### src/rtl/mtm_alu_pkg.sv
// Shared definitions for the MTM ALU output path: frame geometry, control-word
// type encodings, error flag positions and serializer word builders.
package mtm_alu_pkg;

  localparam int FRAME_BITS = 11;
  localparam int DATA_WORDS = 5;
  localparam int CTL_WORDS  = 1;

  // Bit 7 of the serializer word tells the serializer which frame length to send.
  typedef enum logic {
    CTL_DATA  = 1'b0,
    CTL_ERROR = 1'b1
  } ctl_type_e;

  localparam int ERR_DATA_BIT = 5;
  localparam int ERR_CRC_BIT  = 4;
  localparam int ERR_OP_BIT   = 3;

  typedef enum logic {
    ST_IDLE,
    ST_WAIT
  } sched_state_e;

  function automatic logic [39:0] result_word(input logic [31:0] c, input logic [3:0] flags);
    return {c, 1'(CTL_DATA), flags, 3'b000};
  endfunction

  function automatic logic [39:0] error_word(input logic [5:0] flags);
    return {32'h0, 1'(CTL_ERROR), flags, 1'b0};
  endfunction

endpackage

### src/rtl/mtm_alu_sync_fifo.sv
// Single-clock FIFO with registered full/empty flags; pushes when full and
// pops when empty are ignored.
module mtm_alu_sync_fifo #(
  parameter int WIDTH = 36,
  parameter int DEPTH = 4
) (
  input  logic             clk,
  input  logic             rst_n,
  input  logic             push,
  input  logic [WIDTH-1:0] din,
  input  logic             pop,
  output logic [WIDTH-1:0] dout,
  output logic             full,
  output logic             empty
);

  localparam int AW = $clog2(DEPTH);
  localparam int CW = AW + 1;

  logic [WIDTH-1:0] mem [DEPTH];
  logic [AW-1:0]    wr_ptr;
  logic [AW-1:0]    rd_ptr;
  logic [CW-1:0]    count;
  logic [CW-1:0]    count_next;
  logic             push_ok;
  logic             pop_ok;

  assign push_ok = push && !full;
  assign pop_ok  = pop && !empty;
  assign dout    = mem[rd_ptr];

  always_comb begin
    count_next = count;
    if (push_ok && !pop_ok)
      count_next = count + CW'(1);
    else if (!push_ok && pop_ok)
      count_next = count - CW'(1);
  end

  // Storage carries no reset; only pointers and flags define validity.
  always_ff @(posedge clk) begin
    if (push_ok)
      mem[wr_ptr] <= din;
  end

  always_ff @(posedge clk or negedge rst_n) begin
    if (!rst_n) begin
      wr_ptr <= '0;
      rd_ptr <= '0;
      count  <= '0;
      full   <= 1'b0;
      empty  <= 1'b1;
    end else begin
      if (push_ok)
        wr_ptr <= wr_ptr + AW'(1);
      if (pop_ok)
        rd_ptr <= rd_ptr + AW'(1);
      count <= count_next;
      full  <= (count_next == CW'(DEPTH));
      empty <= (count_next == '0);
    end
  end

endmodule

### src/rtl/mtm_alu_out_scheduler.sv
// Buffers ALU results and error responses and paces one-cycle loads into the
// handshake-less output serializer so an in-flight frame is never overwritten.
module mtm_alu_out_scheduler
  import mtm_alu_pkg::*;
#(
  parameter int RES_DEPTH = 4,
  parameter int IDLE_GAP  = 1
) (
  input  logic        clk,
  input  logic        rst_n,
  input  logic        res_valid,
  output logic        res_ready,
  input  logic [31:0] res_c,
  input  logic [3:0]  res_flags,
  input  logic        err_valid,
  output logic        err_ready,
  input  logic [5:0]  err_flags,
  output logic [39:0] ser_in,
  output logic        ser_load,
  output logic        busy,
  output logic [15:0] frames_sent
);

  localparam int CNT_W = $clog2(FRAME_BITS * DATA_WORDS + IDLE_GAP);
  localparam logic [CNT_W-1:0] RES_WAIT = CNT_W'(FRAME_BITS * DATA_WORDS + IDLE_GAP - 1);
  localparam logic [CNT_W-1:0] ERR_WAIT = CNT_W'(FRAME_BITS * CTL_WORDS + IDLE_GAP - 1);

  sched_state_e     state;
  logic [CNT_W-1:0] wait_cnt;
  logic [35:0]      fifo_dout;
  logic             fifo_full;
  logic             fifo_empty;
  logic             err_full;
  logic [5:0]       err_data;
  logic             can_issue;
  logic             issue_err;
  logic             issue_res;

  mtm_alu_sync_fifo #(
    .WIDTH(36),
    .DEPTH(RES_DEPTH)
  ) u_res_fifo (
    .clk   (clk),
    .rst_n (rst_n),
    .push  (res_valid && !fifo_full),
    .din   ({res_c, res_flags}),
    .pop   (issue_res),
    .dout  (fifo_dout),
    .full  (fifo_full),
    .empty (fifo_empty)
  );

  assign res_ready = !fifo_full;
  assign err_ready = !err_full;

  // The last WAIT cycle may issue directly, which keeps loads exactly one frame plus gap apart.
  assign can_issue = (state == ST_IDLE) || (wait_cnt == '0);
  assign issue_err = can_issue && err_full;
  assign issue_res = can_issue && !err_full && !fifo_empty;

  assign busy = (state == ST_WAIT) || !fifo_empty || err_full || ser_load;

  always_ff @(posedge clk or negedge rst_n) begin
    if (!rst_n) begin
      err_full <= 1'b0;
      err_data <= '0;
    end else if (issue_err) begin
      err_full <= 1'b0;
    end else if (err_valid && !err_full) begin
      err_full <= 1'b1;
      err_data <= err_flags;
    end
  end

  always_ff @(posedge clk or negedge rst_n) begin
    if (!rst_n) begin
      state       <= ST_IDLE;
      wait_cnt    <= '0;
      ser_in      <= '0;
      ser_load    <= 1'b0;
      frames_sent <= '0;
    end else begin
      ser_load <= 1'b0;
      if (issue_err || issue_res) begin
        ser_in      <= issue_err ? error_word(err_data)
                                 : result_word(fifo_dout[35:4], fifo_dout[3:0]);
        wait_cnt    <= issue_err ? ERR_WAIT : RES_WAIT;
        ser_load    <= 1'b1;
        frames_sent <= frames_sent + 16'd1;
        state       <= ST_WAIT;
      end else if (state == ST_WAIT) begin
        if (wait_cnt == '0)
          state <= ST_IDLE;
        else
          wait_cnt <= wait_cnt - CNT_W'(1);
      end
    end
  end

endmodule

### config.mk
export PLATFORM = ihp-sg13g2
export DESIGN_NAME = mtm_alu_out_scheduler
export DESIGN_NICKNAME = d
export VERILOG_FILES = /design/src/rtl/mtm_alu_pkg.sv /design/src/rtl/mtm_alu_sync_fifo.sv /design/src/rtl/mtm_alu_out_scheduler.sv
export SDC_FILE = /design/constraint.sdc
export NUM_CORES = 1
export LEC_CHECK = 0
export BUFFER_PORTS_ARGS = -buffer_cell sg13g2_buf_1
export CELL_PAD_IN_SITES_DETAIL_PLACEMENT = 1
export CELL_PAD_IN_SITES_GLOBAL_PLACEMENT = 2
export CORE_MARGIN = 18
export CORE_UTILIZATION = 35
export DETAILED_ROUTE_END_ITERATION = 6
export GPL_ROUTABILITY_DRIVEN = 0
export PLACE_DENSITY = 0.79
export RECOVER_POWER = 25
export SETUP_SLACK_MARGIN = 0.3
export SYNTH_ARGS = -nofsm -noshare
export SYNTH_HDL_FRONTEND = slang
export SYNTH_SLANG_ARGS = --single-unit
### constraint.sdc
create_clock -name clk -period 1.6 [get_ports clk]
set_clock_uncertainty 0.2 [all_clocks]
set_input_delay 0.32 -clock clk [delete_from_list [all_inputs] [get_ports clk]]
set_output_delay 0.32 -clock clk [all_outputs]
set_load 0.005 [all_outputs]
Yosys cells after proc, flatten, opt, wreduce, memory -nomap -nowiden
Memory sizes are Yosys's and may differ from the RTL's.
Index checks and enable logic that the tools add are counted.
{"block": "word_totals", "regBits": 80, "ramBits": 144, "memories": 1, "out_inout_bits": 60, "inputBits": 46, "wordCells": 63}
{"block": "op_classes", "reduce_logical": 25, "n_eq_ne": 2, "n_addsub": 6, "mux": 15, "bitwise_logic": 2}
{"memory": "u_res_fifo.mem", "depth": 4, "word_bits": 36, "rd": 1, "rd_clocked_by_memory_dff": 0, "write_ports": 1, "line_no": "mtm_alu_sync_fifo.sv:20", "rtl": "logic [WIDTH-1:0] mem [DEPTH];"}
{"cell": "40-bit 2-to-1 mux", "count": 1}
{"cell": "6-bit 2-to-1 mux", "count": 4}
{"cell": "16-bit by 1-bit adder with 16-bit output, second input constant", "count": 1}
{"cell": "1-bit logical AND", "count": 9}
{"cell": "1-bit 2-to-1 mux", "count": 8}
{"cell": "6-bit logical NOT", "count": 1}
{"cell": "3-bit 2-to-1 mux", "count": 2}
{"cell": "6-bit by 1-bit subtractor with 6-bit output, second input constant", "count": 1}
{"cell": "1-bit logical NOT", "count": 5}
{"cell": "1-bit logical OR", "count": 5}
{"cell": "2-bit by 1-bit adder with 2-bit output, second input constant", "count": 2}
{"cell": "2-bit AND reduction", "count": 2}
{"cell": "2-bit nonzero test", "count": 2}
{"cell": "3-bit by 1-bit adder with 3-bit output, second input constant", "count": 1}
{"cell": "3-bit equality test, second input constant", "count": 1}
{"cell": "3-bit logical NOT", "count": 1}
{"cell": "3-bit by 1-bit subtractor with 3-bit output, second input constant", "count": 1}
{"cell": "2-bit != test, second input constant", "count": 1}
{"cell": "1-bit inverter", "count": 2}

Longest topological paths before layout
Gate-level depths: netlist of the first run.
{"block": "depth", "word_depth": 9, "depth_mapped": 8}

By module
From an unflattened synthesis of the first run, not the netlist that was laid out.
{"block": "unflattened", "cells_unflattened": 692, "area_unflattened_um2": 18312.6}
{"mod": "mtm_alu_sync_fifo", "n_inst": 1, "area_per_inst_um2": 12628.1, "cells_each": 397}
{"mod": "mtm_alu_out_scheduler", "n_inst": 1, "area_per_inst_um2": 5684.5, "cells_each": 295}

Worst setup path after synthesis of the first run
Ideal clock, no wire load.
{"block": "synth_timing", "path_type": "reg2reg", "startpoint": "register u_res_fifo.rd_ptr[0]", "endpoint": "register ser_in[21]", "t_arrival_ns": 1.108, "path_stages_with_launch": 7, "setup_slack_ns": 0.174, "setup_ns": 0.118, "cell_sequence": "dfrbpq_1 buf_1 buf_8 buf_1 mux4_1 a22oi_1 inv_1"}
{"block": "synth_between", "elab_chain_cells": 2}
{"element": "start, declared", "line_no": "mtm_alu_sync_fifo.sv:22", "rtl": "logic [AW-1:0] rd_ptr;"}
{"element": "start signal, assigned", "line_no": "mtm_alu_sync_fifo.sv:57", "rtl": "rd_ptr <= rd_ptr + AW'(1);"}
{"element": "memory read 4 x 36 bit"}
{"element": "40-bit 2-to-1 mux", "line_no": "mtm_alu_out_scheduler.sv:85", "rtl": "ser_in <= issue_err ? error_word(err_data)"}
{"element": "end signal, assigned", "line_no": "mtm_alu_out_scheduler.sv:85"}
{"element": "end, declared", "line_no": "mtm_alu_out_scheduler.sv:18", "rtl": "output logic [39:0] ser_in,"}
Every way passes these cells.
A chain may end at the register's enable or synchronous reset.

Worst setup path after layout of the first run
{"block": "layout_timing", "startpoint": "register wait_cnt[0]", "endpoint": "register u_res_fifo.rd_ptr[0]"}
{"block": "layout_between", "elab_chain_cells": 5}
{"element": "start, declared", "line_no": "mtm_alu_out_scheduler.sv:29", "rtl": "logic [CNT_W-1:0] wait_cnt;"}
{"element": "start signal, assigned", "line_no": "mtm_alu_out_scheduler.sv:87", "rtl": "wait_cnt <= issue_err ? ERR_WAIT : RES_WAIT;"}
{"element": "start signal, assigned", "line_no": "mtm_alu_out_scheduler.sv:95", "rtl": "wait_cnt <= wait_cnt - CNT_W'(1);"}
{"element": "6-bit logical NOT", "line_no": "mtm_alu_out_scheduler.sv:57", "rtl": "assign can_issue = (state == ST_IDLE) || (wait_cnt == '0);"}
{"element": "1-bit logical OR", "line_no": "mtm_alu_out_scheduler.sv:57"}
{"element": "1-bit logical AND (2 in series)", "line_no": "mtm_alu_out_scheduler.sv:59", "rtl": "assign issue_res = can_issue && !err_full && !fifo_empty;"}
{"element": "1-bit logical AND", "line_no": "mtm_alu_sync_fifo.sv:29", "rtl": "assign pop_ok = pop && !empty;"}
Every way passes these cells.

==> reports/metrics.cfg, run 1 <==
[status]
status=complete, no violations

[route]
drt-total-wl_mm=32.0
postRouteAntennaNets=0
wl_per_cell_um=31.2
drtPass1Iterations=4
vias=5758
avgViaCountPerCell=5.61
drc_errors=0
drt_iter0_markers=171

[final_layout]
multi_input_area_um2=5890
area_delta_synth_final_pct=27.2
drive_gt1_share_pct=14.8
postLayoutCellArea_um2=22000
n_antenna_cell=0
num-nets-final=1074
layout.area.seq_um2=10900
finish.utilization_pct=45.3
nFillCells=2990

[floorplanning]
placementRows=58
dieHeight_um=258
die_x_um=258
io_pins=106
die-area_um2=66800
coreArea_um2=48600
tap_cells=0
initial_core_util_pct=35.6

[sta]
rsz0062_at_grt=true
tns_ns=0
fmax_ghz=0.681
final_hold_viol_count=0
max_slew_margin_pct=89.1
layout_setup_ws_ns=0.132
worst_pin_slew_ns=0.274
finalCritPeriodShare_pct=91.7
setup_violations=0
drv_fanout=0
period_needed_ns=1.47
slew_viol_final=0

[clock_tree]
clk_pin_slew_ns=0.03
clock_latency_ns=0.30
h-tree-depth=2
cts_root_buf=buf_8
cts-buffers-inserted=33
cts_sinks=223
cts_buffer_depth=3
tritoncts=built

[critical_path]
cp.arrival_ns=1.43
critPathKind=register to register
required_ns=1.56
crit_fanout=5
crit_cells=8
crit_path_max_incr_delay_ns=0.20
cpLargestDelayFamily=buffers and inverters
crit_slowest_cell=dfrbpq_2
path_cells=nor4_2 -> buf_1 -> buf_1 -> buf_2 -> a21o_2 -> nand2_2 -> buf_2 -> xnor2_1
critPathLaunchType=register
rr_worst_depth=8
path_buf_inv=4
cp-end-kind=register

[synth]
synth_cells=654
ys.flop_type=dfrbpq_1
yosys_register_bits=223
synthesis.area_um2=17300
synth_largest_area_cell=dfrbpq_1
yosysTopAreaCellShare_pct=63.1
netlist_top_cells_area=dfrbpq_1 63%, mux2_1 16%, mux4_1 7.9%
synth_cell_types=37
yosys_warnings=1
syn_avg_cell_area_um2=26.5
ys_seq_area_share_pct=63.1

[flow_run]
maxCapViolations=0

[placement]
hpwl_mm=23.8
io_buffers=104
place_ws_ns=0.0332
placed_area_um2=19500

[grt]
antenna_found_initial=0
grt_pass1_wl_mm=48.4
grt_overflow=0
grt.total_usage_pct=6.25
grt_max_degree=9
grt_pass1_vias=6714

[pwr]
leakage_nw=1750
power_density_nw_per_um2=959
peakVddDrop_uv=11100
p_total_mw=21.1

[worst_hold_path]
min_path_cells=2
hp-class=input port to register

## cell usage in the layout (no fill, tap or decap), drive strengths merged, types with 2 or more instances in the layout
cell type,instances
nor3,11
nand3,6
nor2b,4
tiehi,144
a21o,2
xor2,5
nand4,5
buf,264
a21oi,7
inv,45
and3,3
nor2,28
o21ai,8
and4,2
a22oi,36
dfrbpq,223
or3,2
dlygate4sd3,4
mux4,36
mux2,151
xnor2,18
nand2,15
and2,2
## kinds of logic after synthesis
family                    after synthesis  synth area share, %
buffers and inverters                  83                 3.56
other                                   2               0.0838
xor gates and xnor gates               23                 1.93
DFF                                   223                 63.1
muxes                                 187                 23.7
AOI/OAI and AO/OA                      54                 3.30
and+or+nand+nor                        82                 4.31
## cell usage after synthesis, types with 2 or more instances
master	number
and2_1	2
mux4_1	36
and3_1	3
nand4_1	5
nand2_1	14
a22oi_1	36
inv_1	43
o21ai_1	8
nor2_1	27
nor2b_1	3
a21oi_1	6
nor3_1	9
nor3_2	2
or3_1	2
dfrbpq_1	223
a21o_1	2
and4_1	2
buf_8	2
xor2_1	5
buf_1	19
nand3_1	6
buf_4	3
buf_2	15
xnor2_1	18
mux2_1	151
## path summary, 6_finish.rpt
path	end	slack (ns)	from
max	u_res_fifo.rd_ptr[0]	0.13	wait_cnt[0]
min	err_data[5]	0.03	err_flags[5]
max reg2reg	u_res_fifo.rd_ptr[0]	0.13	wait_cnt[0]
min reg2reg	frames_sent[15]	0.07	frames_sent[15]
max in group asynchronous	ser_in[22]	0.48	rst_n
min in group asynchronous	frames_sent[15]	0.10	rst_n
## stage by stage
stage	std cells	hold WS, ns
3_3_place_gp	938	0.0696
4_1_cts	999	0.00873
3_5_place_dp	938	0.0736
5_1_grt	1027	0.0156
6_report	1027	0.0300
2_1_floorplan	797	0.0681
## worst register-to-register path: stages (launching register included)
cell and delay (ns):
dfrbpq_2 0.20, nor4_2 0.19, buf_1 0.11, buf_1 0.07, buf_2 0.07, a21o_2 0.14
nand2_2 0.12, buf_2 0.12, xnor2_1 0.11
## per-layer routing
| layer | GRT usage (%) | wire, um | up-vias |
|---|---|---|---|
| Metal5 | 0 | 0 | - |
| Metal4 | 0 | 122 | 0 |
| Metal3 | 10.3 | 14000 | 22 |
| Metal2 | 15.2 | 17900 | 2569 |
| Metal1 | - | - | 3167 |
## sequential cells by signal, indices dropped and copies added (netlist names)
register,count
err_data,6
err_full,1
frames_sent,16
ser_in,39
ser_load,1
state,1
u_res_fifo.count,3
u_res_fifo.empty,1
u_res_fifo.full,1
u_res_fifo.mem,144
u_res_fifo.rd_ptr,2
u_res_fifo.wr_ptr,2
wait_cnt,6
## timing repair
action | in CTS | in global routing
hold buffers | 4 | 0
hold endpoints to repair | 4 | 0
endpoints found under the setup margin | 124 | 122
pin swaps | 25 | 31
resized for setup | 58 | 51
setup buffers | 23 | 28
## power breakdown
group	internal (mW)	switching [mW]
clock	2.76	1.55
sequential	10.9	0.891
combinational	3.19	1.81
total	16.9	4.25
## final cells by class
cell class              instances  area share [%]
inverters                      44            1.22
repair buffers                235            11.3
multi-input cells             346            26.8
clock inverters                 1          0.0247
tie cells                     145            4.78
clock buffers                  33            6.30
flip-flops and latches        223            49.6
Power figures use the tool's default switching activity.
==> run 2, diff against run 1 <==
- PLACE_DENSITY: 0.79 -> not set
- PLACE_DENSITY_LB_ADDON: not set -> 0.05
==> run 2 against run 1 <==
Against the previous run: die area stayed put; non-clock buffer count is 2 higher; setup slack better by 0.035 ns; flip-flop and latch count stayed put; hold slack worse by 0.00081 ns; fmax is 2.4% higher; register-to-register slack better by 0.03 ns; critical path depth is 1 higher; critical path type unchanged; critical endpoint is now ser_in[3]; largest cell class unchanged; largest power group unchanged.
==> reports/metrics.cfg, run 2 (same netlist as run 1, synthesis figures left out) <==
[status]
status=complete, no violations

[grt]
antenna_found_initial=0  ; unchanged
grt_max_degree=9  ; unchanged
grt.total_usage_pct=6.67  ; +0.42 points
grt_overflow=0  ; unchanged
grt_pass1_vias=6818  ; +1.5%
grt_pass1_wl_mm=51.5  ; +6.2%

[clock_tree]
clk_pin_slew_ns=0.03  ; about the same
cts_sinks=223  ; unchanged
h-tree-depth=2  ; unchanged
clock_latency_ns=0.30  ; about the same
cts-buffers-inserted=33  ; unchanged
tritoncts=built
cts_buffer_depth=3  ; unchanged
cts_root_buf=buf_8

[sta]
slew_viol_final=0  ; unchanged
max_slew_margin_pct=88.6  ; -0.42 points
setup_violations=0  ; unchanged
tns_ns=0  ; unchanged
drv_fanout=0  ; unchanged
rsz0062_at_grt=true
layout_setup_ws_ns=0.167  ; +0.0349 ns
period_needed_ns=1.43  ; -0.0349 ns
final_hold_viol_count=0  ; unchanged
fmax_ghz=0.698  ; +2.4%
finalCritPeriodShare_pct=89.6  ; -2.2 points
worst_pin_slew_ns=0.285  ; +0.0106 ns

[pwr]
p_int_mw=16.8  ; -0.16%
peakVddDrop_uv=14900  ; +34%
p_sw_mw=4.32  ; +1.6%
power_frac_comb_pct=23.6  ; about the same
power_density_nw_per_um2=956  ; -0.32%
leakage_nw=1740  ; -0.69%
p_total_mw=21.2  ; +0.20%
pwr-share-seq_pct=55.9  ; about the same
p_sw_share_pct=20.4  ; +0.29 points
power.share.clock_pct=20.4  ; about the same

[critical_path]
crit_path_max_incr_delay_ns=0.19  ; about the same
required_ns=1.59  ; +0.03 ns
crit_fanout=4  ; -1
critPathLaunchType=register
cpMostUsedCell=buf_1
crit_cells=9  ; +1
cp.arrival_ns=1.42  ; about the same
r2r-start=wait_cnt[1]
crit_end=ser_in[3]
r2r_slack_ns=0.17  ; +0.03 ns
rr_worst_depth=9  ; +1
path_cells=nor4_2 -> buf_1 -> buf_2 -> a21o_2 -> buf_1 -> nand2_2 -> buf_8 -> nor2_1 -> nor3_2
crit_slowest_cell=dfrbpq_2
path_buf_inv=4  ; unchanged
critPathLaunch=wait_cnt[1]
cpLargestDelayFamily=simple AND/OR/NAND/NOR gates
r2r-end=ser_in[3]
cp-end-kind=register
critPathKind=register to register

[final_layout]
nFillCells=2999  ; +0.30%
largest_register=u_res_fifo.mem
area_delta_synth_final_pct=27.9
layout_commonest_cell=dfrbpq_1
num-nets-final=1076  ; +0.19%
drive_gt1_share_pct=14.1  ; -0.71 points
largest_register_ffs=144  ; unchanged
reg_top3=u_res_fifo.mem x144, ser_in x39, frames_sent x16
finish.utilization_pct=45.5  ; +0.24 points
n_antenna_cell=0  ; unchanged
final_cell_mix=214 x dfrbpq_1, 167 x buf_1, 151 x mux2_1

[placement]
hpwl_mm=25.1  ; +5.6%
place_ws_ns=0.0581  ; +0.0249 ns
io_buffers=104  ; unchanged

[route]
drtPass1Iterations=4  ; unchanged
wl_per_cell_um=33.0  ; +6.0%
drc_errors=0  ; unchanged
vias=5943  ; +3.2%
avgViaCountPerCell=5.78  ; +3.0%
drt-total-wl_mm=34.0  ; +6.2%
postRouteAntennaNets=0  ; unchanged
drt_iter0_markers=205  ; +20%

[floorplanning]
dieHeight_um=258  ; unchanged
die_x_um=258  ; unchanged
die-area_um2=66800  ; unchanged
initial_core_util_pct=35.6  ; unchanged
io_pins=106  ; unchanged
coreArea_um2=48600  ; unchanged
placementRows=58  ; unchanged
tap_cells=0  ; unchanged

[worst_hold_path]
hp-class=input port to register

[flow_run]
maxCapViolations=0  ; unchanged

==> run 2: metal layers <==
metal / GRT usage [%] / up-vias / routed length [um] / share of wire [%]
Metal4: 0 / 0 / 136 / 0.40
Metal5: 0 / - / 0 / 0
Metal1: - / 3177 / - / -
Metal3: 10.9 / 24 / 15100 / 45
Metal2: 16.3 / 2742 / 18700 / 55
==> run 2: cell type report <==
type	count	area, um^2	share of cell area [%]
inverters	44	258	1.16
clock buffers	33	1390	6.27
multi-input cells	346	5880	26.6
repair buffers	237	2620	11.8
clock inverters	1	5.44	0.0246
tie cells	145	1050	4.75
flip-flops and latches	223	10900	49.4
==> run 2: worst min path at each step <==
stage / slack [ns] / start / endpoint / depth (start not counted)
4_1_cts: 0.01 / err_flags[2] / err_data[2] / 2
3_5_place_dp: 0.08 / frames_sent[15] / frames_sent[15] / 1
2_1_floorplan: 0.07 / frames_sent[15] / frames_sent[15] / 1
3_3_place_gp: 0.07 / frames_sent[5] / frames_sent[5] / 1
5_1_grt: 0.002 / err_flags[2] / err_data[2] / 2
6_report: 0.03 / err_flags[2] / err_data[2] / 2
==> run 2: what timing repair did <==
item                                   4_1_cts  5_1_grt
pin swaps                                   32       42
setup endpoints to repair                  123      128
hold buffers                                 5        0
endpoints found under the hold margin        5        0
gates resized for setup                     53       56
setup buffers                               29       23
==> run 2: power groups by stage <==
stage | sequential (mW) | combinational, mW | clock [mW]
2_1_floorplan | 11.5 | 3.68 | 0
3_3_place_gp | 11.9 | 4.69 | 0
3_5_place_dp | 11.9 | 4.74 | 0
4_1_cts | 11.9 | 4.94 | 4.41
5_1_grt | 12.1 | 5.45 | 4.59
6_report | 11.8 | 5.00 | 4.33
==> run 2: through the flow <==
stage          instance area, um^2  instances  hold WS [ns]
2_1_floorplan                18500        797        0.0681
3_3_place_gp                 19600        938        0.0727
3_5_place_dp                 19600        938        0.0751
4_1_cts                      21600       1006        0.0105
5_1_grt                      22100       1029       0.00180
6_report                     22100       1029        0.0292
